<file path="src/rtl/crc_encode_serial_pkg.sv">
// Shared constants, FSM encoding and width helper for the serial CRC encoder.
// Default generator x^6+x^5+x^4+x^3+x+1 gives a 6-bit remainder.
package crc_encode_serial_pkg;

  localparam int         CRC_N   = 16;
  localparam int         CRC_R   = 7;
  localparam logic [6:0] CRC_DIV = 7'b1111011;

  typedef enum logic [1:0] {
    ST_IDLE  = 2'd0,
    ST_SHIFT = 2'd1,
    ST_DONE  = 2'd2
  } crc_state_e;

  // Smallest width able to hold values 0..v-1.
  function automatic int clog2(input int v);
    int r;
    r = 0;
    for (int i = 0; i < 31; i++) begin
      if ((1 << i) < v) r = i + 1;
    end
    return r;
  endfunction

endpackage

</file>
<file path="src/rtl/crc_encode_serial_if.sv">
// Data-in and codeword-out channels of the serial CRC encoder.
// Both channels: a transfer happens on a rising edge where valid && ready; the source holds its payload stable until then.
interface crc_encode_serial_if
  import crc_encode_serial_pkg::*;
#(
  parameter int N = CRC_N,
  parameter int R = CRC_R
) ();

  logic             in_valid;
  logic             in_ready;
  logic [N-1:0]     data_in;
  logic             out_valid;
  logic             out_ready;
  logic [N+R-2:0]   codeword;
  logic             busy;

  modport master (
    output in_valid, data_in, out_ready,
    input  in_ready, out_valid, codeword, busy
  );

  modport slave (
    input  in_valid, data_in, out_ready,
    output in_ready, out_valid, codeword, busy
  );

endinterface

</file>
<file path="src/rtl/crc_encode_serial_lfsr_step.sv">
// One bit of MSB-first polynomial division: feeds data bit d into remainder rem.
// Kept standalone so a serial checker can reuse the same update.
module crc_lfsr_step
  import crc_encode_serial_pkg::*;
#(
  parameter int         R   = CRC_R,
  parameter logic [R-1:0] DIV = CRC_DIV
) (
  input  logic [R-2:0] rem_i,
  input  logic         d_i,
  output logic [R-2:0] rem_o
);

  logic fb;

  // DIV[R-1] is the implicit leading term cancelled by the feedback.
  assign fb    = rem_i[R-2] ^ d_i;
  assign rem_o = {rem_i[R-3:0], 1'b0} ^ (fb ? DIV[R-2:0] : {(R-1){1'b0}});

endmodule

</file>
<file path="src/rtl/crc_encode_serial.sv">
// Bit-serial CRC encoder: accepts an N-bit word, divides it MSB-first over N cycles,
// then presents {data, remainder} until the downstream takes it.
module crc_encode_serial
  import crc_encode_serial_pkg::*;
#(
  parameter int           N   = CRC_N,
  parameter int           R   = CRC_R,
  parameter logic [R-1:0] DIV = CRC_DIV
) (
  input  logic                  clk,
  input  logic                  rst,
  crc_encode_serial_if.slave    bus,
  output crc_state_e            state_o
);

  localparam int CNT_W = clog2(N);

  crc_state_e       state_q;
  logic [N-1:0]     data_q;
  logic [N-1:0]     shift_q;
  logic [R-2:0]     rem_q;
  logic [R-2:0]     rem_d;
  logic [CNT_W-1:0] cnt_q;
  logic             in_ready_q;
  logic             out_valid_q;
  logic             busy_q;
  logic [N+R-2:0]   codeword_q;

  crc_lfsr_step #(
    .R   (R),
    .DIV (DIV)
  ) u_step (
    .rem_i (rem_q),
    .d_i   (shift_q[N-1]),
    .rem_o (rem_d)
  );

  always_ff @(posedge clk or posedge rst) begin
    if (rst) begin
      state_q     <= ST_IDLE;
      data_q      <= '0;
      shift_q     <= '0;
      rem_q       <= '0;
      cnt_q       <= '0;
      in_ready_q  <= 1'b1;
      out_valid_q <= 1'b0;
      busy_q      <= 1'b0;
      codeword_q  <= '0;
    end else begin
      case (state_q)
        ST_IDLE: begin
          if (bus.in_valid && in_ready_q) begin
            data_q     <= bus.data_in;
            shift_q    <= bus.data_in;
            rem_q      <= '0;
            cnt_q      <= CNT_W'(N - 1);
            in_ready_q <= 1'b0;
            busy_q     <= 1'b1;
            state_q    <= ST_SHIFT;
          end
        end
        ST_SHIFT: begin
          rem_q   <= rem_d;
          shift_q <= {shift_q[N-2:0], 1'b0};
          // The codeword is captured from the final step so it is ready on DONE entry.
          if (cnt_q == '0) begin
            codeword_q  <= {data_q, rem_d};
            out_valid_q <= 1'b1;
            state_q     <= ST_DONE;
          end else begin
            cnt_q <= cnt_q - 1'b1;
          end
        end
        ST_DONE: begin
          if (bus.out_ready) begin
            codeword_q  <= '0;
            out_valid_q <= 1'b0;
            busy_q      <= 1'b0;
            in_ready_q  <= 1'b1;
            state_q     <= ST_IDLE;
          end
        end
        default: begin
          codeword_q  <= '0;
          out_valid_q <= 1'b0;
          busy_q      <= 1'b0;
          in_ready_q  <= 1'b1;
          state_q     <= ST_IDLE;
        end
      endcase
    end
  end

  assign bus.in_ready  = in_ready_q;
  assign bus.out_valid = out_valid_q;
  assign bus.codeword  = codeword_q;
  assign bus.busy      = busy_q;
  assign state_o       = state_q;

endmodule

</file>
<file path="src/flat_wrapper.sv">
// flat-port wrapper written by rule: the top's interface ports become plain ports
module crc_encode_serial_flat import crc_encode_serial_pkg::*;
#(
  parameter int           N   = CRC_N,
  parameter int           R   = CRC_R,
  parameter logic [R-1:0] DIV = CRC_DIV
)
  (clk, rst, state_o, bus_in_valid, bus_data_in, bus_out_ready, bus_in_ready, bus_out_valid, bus_codeword, bus_busy);
  crc_encode_serial_if #(.N(N), .R(R)) bus_i ();
  input  logic clk;
  input  logic rst;
  output crc_state_e state_o;
  input wire logic [$bits(bus_i.in_valid)-1:0] bus_in_valid;
  input wire logic [$bits(bus_i.data_in)-1:0] bus_data_in;
  input wire logic [$bits(bus_i.out_ready)-1:0] bus_out_ready;
  output wire logic [$bits(bus_i.in_ready)-1:0] bus_in_ready;
  output wire logic [$bits(bus_i.out_valid)-1:0] bus_out_valid;
  output wire logic [$bits(bus_i.codeword)-1:0] bus_codeword;
  output wire logic [$bits(bus_i.busy)-1:0] bus_busy;
  assign bus_i.in_valid = bus_in_valid;
  assign bus_i.data_in = bus_data_in;
  assign bus_i.out_ready = bus_out_ready;
  assign bus_in_ready = bus_i.in_ready;
  assign bus_out_valid = bus_i.out_valid;
  assign bus_codeword = bus_i.codeword;
  assign bus_busy = bus_i.busy;
  crc_encode_serial #(.N(N), .R(R), .DIV(DIV)) u_core (.clk(clk), .rst(rst), .bus(bus_i), .state_o(state_o));
endmodule
</file>
<file path="config.mk">
export PLATFORM = ihp-sg13g2
export DESIGN_NAME = crc_encode_serial_flat
export DESIGN_NICKNAME = d
export VERILOG_FILES = /design/src/rtl/crc_encode_serial_pkg.sv /design/src/rtl/crc_encode_serial_if.sv /design/src/rtl/crc_encode_serial_lfsr_step.sv /design/src/rtl/crc_encode_serial.sv /design/src/flat_wrapper.sv
export SDC_FILE = /design/constraint.sdc
export NUM_CORES = 1
export LEC_CHECK = 0
export BUFFER_PORTS_ARGS = -buffer_cell sg13g2_buf_2
export CAP_MARGIN = 20
export CORE_MARGIN = 20
export CORE_UTILIZATION = 40
export DETAILED_ROUTE_END_ITERATION = 12
export PLACE_DENSITY = 0.59
export SLEW_MARGIN = 20
export SYNTH_ARGS = -nofsm -noshare
export SYNTH_HDL_FRONTEND = slang
export SYNTH_SLANG_ARGS = --single-unit
</file>
<file path="constraint.sdc">
create_clock -name clk -period 4.1 [get_ports clk]
set_input_delay 0 -clock clk [delete_from_list [all_inputs] [get_ports clk]]
set_output_delay 0 -clock clk [all_outputs]
set_load 0.02 [all_outputs]
</file>
# Word-level counts from Yosys, hierarchy flattened
# Cells that the tools add are included.
[totals]
elab_cells = 53
output_inout_bits = 27
regBits = 69
input_bits = 20
[classes]
n_eq_ne = 6
addsub = 1
n_mux = 23
n_reduce_logical = 10
bitwise_logic = 4
[op_table]
columns = ["operator", "n"]
rows = [
  ["one-hot mux 22 bit (3 select lines)", 1],
  ["two-way mux 22 bit", 2],
  ["one-hot mux 16 bit (2 select lines)", 1],
  ["two-way mux 16 bit", 1],
  ["two-way mux 6 bit", 2],
  ["one-hot mux 6 bit (2 select lines)", 1],
  ["AND reduction 3 bit", 4],
  ["one-hot mux 1 bit (3 select lines)", 3],
  ["two-way mux 4 bit", 2],
  ["one-hot mux 4 bit (2 select lines)", 1],
  ["two-way mux 2 bit", 3],
  ["one-hot mux 2 bit (3 select lines)", 1],
  ["XOR 6 bit", 1],
  ["two-way mux 1 bit", 5],
  ["zero test 4 bit", 1],
  ["!= test 2 x 1 -> 1 bit (second input constant)", 2],
  ["!= test 2 bit (second input constant)", 2],
  ["AND reduction 2 bit", 2],
  ["subtractor 4 x 1 -> 4 bit (second input constant)", 1],
  ["equality test 2 x 1 -> 1 bit (second input constant)", 1],
  ["equality test 2 bit (second input constant)", 1],
  ["zero test 2 bit", 1],
  ["inverter 1 bit", 2],
  ["nonzero test 2 bit", 1],
  ["other kinds (2)", 2],
]

# Depth between registers and ports, before layout
# Gate-level depths: netlist of the first run.
[logic_depth]
ltp_word = 5
mapped_depth = 7
mapped_depth_nobuf = 4

# By module
# A second synthesis of the first run with hierarchy kept.
[unflattened]
hier_cells = 275
area_unflattened_um2 = 5918.4
[by_module_without_submodules]
columns = ["module", "area_each_um2", "cells_per_inst", "n_inst", "seq_area_each_um2"]
rows = [
  ["crc_encode_serial", 5825.9, 267, 1, 3380.2],
  ["crc_lfsr_step", 92.5, 8, 1, 0.0],
]

# Least setup slack after synthesis of the first run
# No wires, ideal clock.
[synth_path]
kind = "flip-flop to flip-flop"
startpoint = "reg u_core.state_q[0] (netlist: u_core.state_o[0])"
endpoint = "reg u_core.shift_q[1]"
synth_period_minus_slack_ps = 1039
path_stages_with_launch = 6
setup_slack_ps = 3061
arrival_time_ps = 917
t_required_ps = 3978
path_cell_list = "dfrbpq_1 -> nor2b_2 -> buf_8 -> buf_2 -> mux2_1 -> mux2_1"
[synth_via]
elab_chain_len = 3
[synth_rtl]
columns = ["element", "line", "source"]
rows = [
  ["start, declared", "crc_encode_serial.sv:18", "crc_state_e state_q;"],
  ["start signal, assigned", "crc_encode_serial.sv:40", "state_q <= ST_IDLE;"],
  ["start signal, assigned", "crc_encode_serial.sv:59", "state_q <= ST_SHIFT;"],
  ["start signal, assigned", "crc_encode_serial.sv:69", "state_q <= ST_DONE;"],
  ["equality test 2 x 1 -> 1 bit / zero test 2 bit (equally long branches)", "crc_encode_serial.sv:50", "case (state_q)"],
  ["nonzero test 2 bit (no line) / != test 2 x 1 -> 1 bit (equally long branches)", "-", ""],
  ["AND reduction 2 bit (no line)", "-", ""],
  ["end signal, assigned", "crc_encode_serial.sv:54", "shift_q <= bus.data_in;"],
  ["end signal, assigned", "crc_encode_serial.sv:64", "shift_q <= {shift_q[N-2:0], 1'b0};"],
  ["end, declared", "crc_encode_serial.sv:20", "logic [N-1:0] shift_q;"],
]
# Parallel ways exist; a longest one is shown, timed or not.
# A chain may end at the register's enable or synchronous reset.

# Worst setup path after layout of the first run
[layout_path]
startpoint = "reg u_core.state_q[0] (netlist: u_core.state_o[0])"
endpoint = "reg u_core.codeword_q[12] (netlist: u_core.bus.codeword[12])"
[layout_via]
elab_chain_len = 3
[layout_rtl]
columns = ["element", "line", "source"]
rows = [
  ["equality test 2 x 1 -> 1 bit (tied with other cells)", "crc_encode_serial.sv:50", ""],
  ["!= test 2 x 1 -> 1 bit (no line) (tied with other cells)", "-", ""],
  ["AND reduction 3 bit (no line)", "-", ""],
  ["end signal, assigned", "crc_encode_serial.sv:67", "codeword_q <= {data_q, rem_d};"],
  ["end, declared", "crc_encode_serial.sv:27", "logic [N+R-2:0] codeword_q;"],
]
# Parallel ways exist; a longest one is shown, timed or not.

==> results of run 1 <==
==> layer usage <==
| layer | up-vias | GRT usage, % |
|---|---|---|
| Metal2 | 948 | 13.94 |
| Metal1 | 1143 | - |
| Metal4 | 0 | 0 |
| Metal5 | - | 0 |
| Metal3 | 6 | 8.742 |
==> registers in the layout, summed over array words and instances, names as in the netlist <==
| register | flops |
|---|---|
| u_core.bus.codeword | 22 |
| u_core.data_q | 16 |
| u_core.shift_q | 16 |
| u_core.rem_q | 6 |
| u_core.cnt_q | 4 |
| u_core.state_o | 2 |
| u_core.bus.busy | 1 |
| u_core.bus.in_ready | 1 |
| u_core.bus.out_valid | 1 |
==> through the flow <==
stage | power, W | std cells | instance area (um^2)
after global routing | 0.002607 | 371 | 6568
final | 0.002483 | 371 | 6568
after floorplan | 0.001849 | 268 | 5403
after global placement | 0.001988 | 325 | 5822
after detailed placement | 0.001994 | 325 | 5822
after CTS | 0.002505 | 371 | 6568
==> cells by family after synthesis <==
family | Yosys count | share of synthesized area [%]
AO/OA/AOI/OAI | 57 | 10.07
XOR/XNOR | 6 | 1.612
AND/OR/NAND/NOR | 67 | 9.604
flip-flops | 69 | 62.56
multiplexers | 31 | 10.41
buffers and inverters | 38 | 5.742
==> cells in the mapped netlist (2+ instances only) <==
master and instances:
buf_2 8, nor2_1 6, inv_1 24, buf_8 3
a21o_1 3, xnor2_1 4, o21ai_1 46, mux2_1 31
nor3_1 3, buf_4 2, nand2_1 48, a21oi_1 3
xor2_1 2, a22oi_1 3, nand2b_1 4, dfrbpq_1 69
==> worst min-delay path: stages <==
cell      delay, ps
buf_2            60
nand2b_1         90
nor2_1           70
a21oi_1          50
o21ai_1          60
==> final cells by class <==
cell class | count | area (um^2)
Sequential cell | 69 | 3380
Clock buffer | 17 | 391.9
Multi-Input combinational cell | 161 | 1713
Inverter | 24 | 130.6
Fill cell | 741 | 6550
Timing Repair Buffer | 89 | 892.7
Clock inverter | 11 | 59.88
==> path summary, 6_finish.rpt <==
check,end,cells past startpoint,startpoint,slack (ps)
min in group asynchronous,u_core.data_q[12]$_DFFE_PP0P_,3,rst,370
max in group asynchronous,u_core.shift_q[14]$_DFFE_PP0P_,6,rst,2870
worst max-delay path,u_core.bus.codeword[12]$_DFFE_PP0P_,6,u_core.state_o[0]$_DFFE_PP0P_,2470
worst min-delay path,u_core.bus.busy$_DFFE_PP0P_,5,bus_in_valid,40
worst max register to register,u_core.bus.codeword[12]$_DFFE_PP0P_,6,u_core.state_o[0]$_DFFE_PP0P_,2470
worst min register to register,u_core.bus.codeword[17]$_DFFE_PP0P_,2,u_core.bus.codeword[17]$_DFFE_PP0P_,280
==> what timing repair did <==
action	in CTS	in global routing
hold endpoints to repair	36	0
hold buffers	18	0
gates resized for setup	0	0
==> power by group through the flow <==
| stage | combinational (W) | clock, W | sequential (W) |
|---|---|---|---|
| finish | 0.000609 | 0.000491 | 0.00138 |
| global route | 0.000678 | 0.000528 | 0.00140 |
| CTS | 0.000619 | 0.000501 | 0.00139 |
| detailed placement | 0.000600 | 0 | 0.00139 |
| global placement | 0.000598 | 0 | 0.00139 |
| floorplan | 0.000435 | 0 | 0.00141 |
==> metrics.cfg, run 1 <==
[cells_and_area]
layout_commonest_cell = dfrbpq_1
final_cell_mix = dfrbpq_1, nand2_1, o21ai_1, buf_2, inv_1
drive_gt1_share_pct = 18.06
final_nets = 382
final_util_pct = 50.07
diodes = 0
area_growth_pct = 21.56

[detailed_routing]
routed_wirelength_um = 9210
metal4_length_um = 28
dr.first_iter.drc_count = 83
dr.max_layer_used = Metal4
drtPass1Iterations = 4
vias = 2097
drt-metal2-wl_um = 5048
routedWlPerCell_um = 24.82
postRouteAntennaNets = 0
route.metal3.wl_um = 4133
drc = 0
via_per_inst = 5.652

[timing]
fin_ws_ps = 2474
min_period_ps = 1626
max_slew_margin_pct = 78.44
max_freq_mhz = 614.9
slew_violations = 0
period_share_pct = 39.67
worst_slew_pin_slew_ps = 540.6
drv_fanout = 1
fin_skew_ps = 2.629
final.setup.tns_ps = 0
setup_viol = 0
hold_slack_ps = 36.20
rsz0062_at_grt = no
hold_viol_final = 0

[yosys]
yosys_warnings = 1
synth_area_mm2 = 0.005403
synth_area_leaders = dfrbpq_1, mux2_1, o21ai_1
yosysUniqueCellTypes = 25
synth_area_leader_cell = dfrbpq_1
yosysSeqAreaShare_pct = 62.56
synth_top_area_share_pct = 62.56
avgSynthCellArea_um2 = 20.16
netlist_instances = 268
syn-num-nets = 288
ys_seq_elements = 69
synth-main-ff-cell = dfrbpq_1

[pwr]
combPwrFrac_pct = 24.5
clockPowerShare_pct = 19.8
p_sw_share_pct = 23.68
p_sw_w = 0.0005879
power_density_mw_per_mm2 = 378.1
leakage_nw = 452.7
ir_drop_mv = 4.393
p_int_w = 0.001895
power_frac_seq_pct = 55.7

[floorplanning]
num_io_pins = 47
fp.coreArea_mm2 = 0.01312
tap_cells = 0
dieHeight_um = 156.2
rows = 30
dieArea_mm2 = 0.02441
start_util_pct = 41.19
die_w_um = 156.2

[outcome]
violations = fanout limit
status = finished, violations left

[clocking]
cts_buffer_depth = 2
cts.clk_slew.worst_paths_ps = 30
clockRootBuffer = buf_4
numCtsBuffers = 17
cts_post_setup_buffers_inserted = 0
insertion_delay_ps = 330
tritoncts = done
cts_max_level = 4
cts.sinks = 69

[setup_path]
start_kind = flip-flop
cp_top_family = compound AO/OA/AOI/OAI gates
path_max_fanout = 8
cp.arrival_ps = 1830
criticalPathCategory = flip-flop to flip-flop
cp_slowest_cell = o21ai_1
path_cells = nand2b_1 > o21ai_1 > buf_1 > buf_1 > nand2_1 > o21ai_1
crit_path_end_kind = flip-flop
worst-path-buf-inv = 2
max_stage_delay_ps = 480
crit_required_ps = 4300

[placed_design]
port_buffers = 46
place_hpwl_um = 6675
gp_congestion = 0.4832
pre_cts_ws_ps = 2447

[global_routing]
grt_max_degree = 17
antenna_found_initial = 0
grt_pass1_vias = 2330
gr-total-overflow = 0
track_usage_pct = 5.518
grt_first_pass_wirelength_um = 14750

[worst_hold_path]
hp-class = input pin to flip-flop

[run]
maxCapViolations = 0

Note: power is estimated with default switching activity, not from simulation.
==> run 2, diff against run 1 <==
Clock period 4.1 ns to 1.5 ns, I/O delays scaled along.
==> run 2 against run 1 <==
Net effect:
- the run still ends with fanout limit unresolved
- count of clock-buffer cells in the layout unchanged
- utilization grew 0.28 points
- combinational power increased to 2.8 times the previous value
- design area rose by 0.55%
- critical path type unchanged
- largest power group unchanged
==> metrics.cfg, run 2 (same netlist as run 1, synthesis figures left out) <==
[placed_design]
port_buffers = 46  ; unchanged
gp_congestion = 0.4815  ; -0.35%
pre_cts_ws_ps = 275.7  ; -2172 ps
postPlaceCellArea_mm2 = 0.005875  ; +0.90%
place_hpwl_um = 7035  ; +5.4%

[timing]
min_period_ps = 1194  ; -432.6 ps
fin_skew_ps = 3.035  ; +0.4052 ps
hold_viol_final = 0  ; unchanged
setup_viol = 0  ; unchanged
rsz0062_at_grt = no
period_share_pct = 79.58  ; +40 points
fin_ws_ps = 306.2  ; -2167 ps
drv_fanout = 1  ; unchanged
slew_violations = 0  ; unchanged
max_slew_margin_pct = 86.76  ; +8.3 points
max_freq_mhz = 837.7  ; +36%
final.setup.tns_ps = 0  ; unchanged
worst_slew_pin_slew_ps = 331.9  ; -208.7 ps

[cells_and_area]
final_cell_mix = dfrbpq_1, buf_2, nand2_1
multi_input_area_mm2 = 0.001713  ; unchanged
largest_reg_flops = 22  ; unchanged
diodes = 0  ; unchanged
layout_commonest_cell = dfrbpq_1
design_area_mm2 = 0.006604  ; +0.55%
area_growth_pct = 22.23
regArea_mm2 = 0.003380  ; unchanged
fillers = 748  ; +0.94%
final_nets = 385  ; +0.79%
drive_gt1_share_pct = 19.25  ; +1.2 points

[global_routing]
track_usage_pct = 5.630  ; +0.11 points
grt_pass1_vias = 2335  ; +0.21%
antenna_found_initial = 0  ; unchanged
gr-total-overflow = 0  ; unchanged
grt_max_degree = 17  ; unchanged
grt_first_pass_wirelength_um = 15040  ; +2.0%

[floorplanning]
die_w_um = 156.2  ; unchanged
tap_cells = 0  ; unchanged
dieHeight_um = 156.2  ; unchanged
fp.coreArea_mm2 = 0.01312  ; unchanged
num_io_pins = 47  ; unchanged
start_util_pct = 41.19  ; unchanged
dieArea_mm2 = 0.02441  ; unchanged
rows = 30  ; unchanged

[detailed_routing]
via_per_inst = 5.701  ; +0.85%
vias = 2132  ; +1.7%
routedWlPerCell_um = 25.18  ; +1.4%
drc = 0  ; unchanged
postRouteAntennaNets = 0  ; unchanged
drtPass1Iterations = 4  ; unchanged
dr.first_iter.drc_count = 77  ; -7.2%
routed_wirelength_um = 9417  ; +2.2%

[worst_hold_path]
hp-class = input pin to flip-flop
hp-start = bus_in_valid
hold_depth = 5  ; unchanged
holdPathEnd = u_core.bus.busy$_DFFE_PP0P_

[setup_path]
start_kind = flip-flop
crit_path_end_kind = flip-flop
criticalPathCategory = flip-flop to flip-flop
path_max_fanout = 8  ; unchanged
cp.arrival_ps = 1390  ; -440 ps
crit_required_ps = 1690  ; -2610 ps
r2r_slack_ps = 310  ; -2170 ps
cp_slowest_cell = o21ai_1
crit_top_cell = o21ai_1
crit_start = u_core.state_o[0]$_DFFE_PP0P_
max_stage_delay_ps = 260  ; -220 ps
r2r-start = u_core.state_o[0]$_DFFE_PP0P_
r2r_cells = 5  ; -1
path_cells = nand2b_1 > o21ai_1 > buf_1 > nand2_1 > o21ai_1
worstReg2RegEnd = u_core.bus.codeword[12]$_DFFE_PP0P_

[pwr]
power_density_mw_per_mm2 = 1035  ; +170%
combPwrFrac_pct = 24.9  ; +0.4 points
p_sw_w = 0.001631  ; +180%
leakage_nw = 448.8  ; -0.86%
ir_drop_mv = 13.39  ; +200%
p_int_w = 0.005204  ; +170%
clockPowerShare_pct = 19.6  ; -0.2 points
p_sw_share_pct = 23.86  ; +0.18 points
fin_total_pwr_w = 0.006835  ; +180%
power_frac_seq_pct = 55.5  ; -0.2 points

[clocking]
cts_max_level = 4  ; unchanged
cts.clk_slew.worst_paths_ps = 30  ; about the same
cts_buffer_depth = 2  ; unchanged
tritoncts = done
cts.sinks = 69  ; unchanged
numCtsBuffers = 17  ; unchanged
clockRootBuffer = buf_4
insertion_delay_ps = 330  ; about the same

[outcome]
violations = fanout limit
status = finished, violations left

[run]
maxCapViolations = 0  ; unchanged

[run 2: cell types whose count changed in the layout (fill, tap and decap cells not counted)]
cell           before  now
buf_2              46   50
buf_1              25   24
buf_8              16   17
dlygate4sd3_1      18   17
[run 2: worst max path at each step]
stage / to
2_1_floorplan: u_core.bus.busy$_DFFE_PP0P_
3_3_place_gp: u_core.bus.codeword[7]$_DFFE_PP0P_
3_5_place_dp: u_core.bus.codeword[12]$_DFFE_PP0P_
4_1_cts: u_core.bus.codeword[7]$_DFFE_PP0P_
5_1_grt: u_core.bus.codeword[7]$_DFFE_PP0P_
6_report: u_core.bus.codeword[12]$_DFFE_PP0P_
[run 2: worst max-delay path: cells and delay by family, from the launching register on]
| family | cells | cell delay, ps |
|---|---|---|
| flops | 1 | 230 |
| compound gates | 2 | 310 |
| simple gates | 2 | 290 |
| buf+inv | 1 | 230 |
[run 2: repair_timing]
action / CTS / global route
endpoints found under the hold margin: 34 / 0
setup buffers: 0 / 0
hold buffers: 17 / 0
resized for setup: 0 / 0
[run 2: layout make-up]
type | count | share of cell area, %
multi-input combinational | 161 | 25.93
clock buffer | 17 | 5.934
timing repair buffer | 92 | 14.07
sequential | 69 | 51.18
clock inverter | 11 | 0.9066
inverter | 24 | 1.978
[run 2: per-layer routing]
layer / share of wire [%] / routed length, um / up-vias / GRT usage (%)
Metal1: - / - / 1144 / -
Metal2: 54 / 5110 / 973 / 14.25
Metal3: 45 / 4241 / 15 / 8.902
Metal4: 0.69 / 65 / 0 / 0
Metal5: 0 / 0 / - / 0
[run 2: power by group through the flow]
stage               logic, W  registers, W  clock network, W
floorplan            0.00119       0.00387                 0
finish               0.00170       0.00379           0.00134
global placement     0.00166       0.00381                 0
CTS                  0.00174       0.00380           0.00137
global route         0.00190       0.00384           0.00145
detailed placement   0.00171       0.00382                 0
[run 2: per-stage QoR]
step	utilization [%]	instances	hold WS, ps
global route	50.35	374	53.33
global placement	44.79	329	171.5
finish	50.35	374	37.87
floorplan	-	268	95.57
detailed placement	44.79	329	171.9
CTS	50.35	374	17.07
==> run 3, diff against run 2 <==
Settings changed: ABC_AREA set to 1, PLACE_DENSITY 0.59 to 0.58.
Clock period 1.5 ns to 1.24 ns, I/O delays scaled along.
==> run 3 against run 2 <==
Net effect:
- the run still ends with fanout limit unresolved
- power up 31%
- via count increased by 17%
- synthesized cell count rose by 33%
- global-route usage down 0.085 points
- critical path type unchanged
- count of clock-buffer cells in the layout is the same
- critical endpoint is now u_core.shift_q[12]$_DFFE_PP0P_
- sequential cell count unchanged
- sequential power is 22% higher
- first-iteration DRC count is 38% higher
- combinational power up 60%
- non-clock buffer count grew 14
- sequential share of layout area shrank 3.2 points
- die area grew 5.2%
==> metrics.cfg, run 3 <==
[outcome]
status = finished, violations left
violations = fanout limit

[timing]
rsz0062_at_grt = no
hold_viol_final = 0  ; unchanged
drv_fanout = 1  ; unchanged
max_freq_mhz = 934.4  ; +12%
fin_skew_ps = 2.514  ; -0.5209 ps
setup_viol = 0  ; unchanged
fin_ws_ps = 169.8  ; -136.4 ps
max_slew_margin_pct = 92.24  ; +5.5 points
slew_violations = 0  ; unchanged
worst_slew_pin_slew_ps = 194.6  ; -137.3 ps
final.setup.tns_ps = 0  ; unchanged
period_share_pct = 86.31  ; +6.7 points
min_period_ps = 1070  ; -123.6 ps

[detailed_routing]
drc = 0  ; unchanged
via_per_inst = 5.299  ; -7.0%
drtPass1Iterations = 4  ; unchanged
dr.first_iter.drc_count = 106  ; +38%
routedWlPerCell_um = 21.20  ; -16%
routed_wirelength_um = 10010  ; +6.2%
postRouteAntennaNets = 0  ; unchanged
vias = 2501  ; +17%

[clocking]
insertion_delay_ps = 330  ; about the same
numCtsBuffers = 17  ; unchanged
cts_buffer_depth = 2  ; unchanged
cts_post_setup_buffers_inserted = 0  ; unchanged
cts.clk_slew.worst_paths_ps = 30  ; about the same
cts_resized = 0  ; unchanged
tritoncts = done
cts.sinks = 69  ; unchanged
cts_max_level = 4  ; unchanged
cts_hold_buf = 18  ; +1
clockRootBuffer = buf_4

[placed_design]
gp_congestion = 0.4733  ; -1.7%
pre_cts_ws_ps = 169.9  ; -105.8 ps
place_hpwl_um = 7600  ; +8.0%
port_buffers = 46  ; unchanged

[cells_and_area]
largest_reg_flops = 22  ; unchanged
final_cell_mix = nand2_1, dfrbpq_1, buf_2
area_growth_pct = 21.86
final_nets = 483  ; +25%
final_util_pct = 50.13  ; -0.22 points
regArea_mm2 = 0.003380  ; unchanged
layout_commonest_cell = nand2_1
fillers = 851  ; +14%
diodes = 0  ; unchanged
drive_gt1_share_pct = 17.58  ; -1.7 points
multi_input_area_mm2 = 0.001972  ; +15%

[global_routing]
track_usage_pct = 5.544  ; -0.085 points
grt_max_degree = 17  ; unchanged
grt_first_pass_wirelength_um = 16210  ; +7.8%
antenna_found_initial = 0  ; unchanged
grt_pass1_vias = 2710  ; +16%
gr-total-overflow = 0  ; unchanged

[setup_path]
crit_required_ps = 1450  ; -240 ps
crit_start = u_core.state_o[1]$_DFFE_PP0P_
worstReg2RegEnd = u_core.shift_q[12]$_DFFE_PP0P_
r2r_cells = 8  ; +3
cp.arrival_ps = 1280  ; -110 ps
path_max_fanout = 8  ; unchanged
crit_path_end_kind = flip-flop
criticalPathCategory = flip-flop to flip-flop
cp-endpoint = u_core.shift_q[12]$_DFFE_PP0P_
r2r-start = u_core.state_o[1]$_DFFE_PP0P_
r2r_slack_ps = 170  ; -140 ps
start_kind = flip-flop

[floorplanning]
num_io_pins = 47  ; unchanged
rows = 31  ; +3.3%
tap_cells = 0  ; unchanged
fp.coreArea_mm2 = 0.01406  ; +7.2%
dieHeight_um = 160.3  ; +2.6%
dieArea_mm2 = 0.02568  ; +5.2%
start_util_pct = 41.14  ; -0.054 points
die_w_um = 160.3  ; +2.6%

[yosys]
ys_seq_elements = 69  ; unchanged
yosys_warnings = 1  ; unchanged
synth-main-ff-cell = dfrbpq_1
synth_top_area_share_pct = 58.44  ; -4.1 points
synth_area_leaders = dfrbpq_1, nand2_1, nor2_1
synth_area_leader_cell = dfrbpq_1
netlist_instances = 356  ; +33%
synth_area_mm2 = 0.005784  ; +7.1%
avgSynthCellArea_um2 = 16.25  ; -19%
synth_most_common_cell = nand2_1
synth_commonest_cells = nand2_1, dfrbpq_1, nor2_1, inv_1, a21oi_1
yosysSeqAreaShare_pct = 58.44  ; -4.1 points
syn-num-nets = 376  ; +31%
yosysUniqueCellTypes = 21  ; -16%

[worst_hold_path]
hp-start = bus_in_valid
hp-class = input pin to flip-flop

[run]
maxCapViolations = 0  ; unchanged

[pwr]
power_density_mw_per_mm2 = 1272  ; +23%
leakage_nw = 472.2  ; +5.2%
ir_drop_mv = 20.02  ; +49%

run 3: cell types whose count changed after synthesis, moves of 12 or more:
cell,before,now
a21oi_1,3,28
o21ai_1,46,23
nand2b_1,4,16
nor2_1,6,47
mux2_1,31,5
nand2_1,48,91
run 3: per-stage QoR:
stage | std cells | area [um^2] | hold slack, ps | power, W
final | 472 | 7049 | 17.33 | 0.008963
after global routing | 472 | 7049 | 30.02 | 0.009542
after CTS | 472 | 7049 | 16.36 | 0.009057
after detailed placement | 426 | 6303 | 197.8 | 0.007364
after global placement | 426 | 6303 | 201.1 | 0.007310
after floorplan | 356 | 5786 | 111.8 | 0.006687
run 3: logic make-up after synthesis:
group	count (synthesis)	synth area share [%]
DFF	69	58.44
muxes	5	1.568
buffers and inverters	49	7.465
and+or+nand+nor	181	24.28
AOI/OAI and AO/OA	52	8.250
run 3: cell type report:
class | count | area share (%)
sequential | 69 | 47.95
clock inverter | 11 | 0.8494
clock buffer | 17 | 5.560
multi-input combinational | 238 | 27.98
timing repair buffer | 106 | 15.21
inverter | 31 | 2.445
run 3: worst min-delay path by stage:
stage,end,depth (start not counted)
2_1_floorplan,u_core.shift_q[0]$_DFFE_PP0P_,2
3_3_place_gp,u_core.data_q[10]$_DFFE_PP0P_,3
3_5_place_dp,u_core.data_q[11]$_DFFE_PP0P_,3
4_1_cts,u_core.bus.in_ready$_DFFE_PP1P_,5
5_1_grt,u_core.bus.in_ready$_DFFE_PP1P_,5
6_report,u_core.bus.in_ready$_DFFE_PP1P_,5
run 3: report_power, final:
part	internal, W	switching [W]
Combinational	0.00114	0.00157
Sequential	0.00435	0.000268
Clock	0.000998	0.000628
Total	0.00649	0.00247
run 3: critical path: stages (launching register included):
cell	delay, ps
dfrbpq_1	220
inv_1	60
nand2_1	50
nor2_1	50
nor2_1	100
buf_1	160
buf_1	180
nor2_1	60
a21oi_1	70
run 3: metal layers:
| layer | wire, um | global-route usage [%] | share of wire [%] | vias up |
|---|---|---|---|---|
| Metal2 | 5443 | 13.69 | 54 | 1099 |
| Metal5 | 0 | 0 | 0 | - |
| Metal3 | 4518 | 9.027 | 45 | 13 |
| Metal1 | - | - | - | 1389 |
| Metal4 | 43 | 0 | 0.43 | 0 |
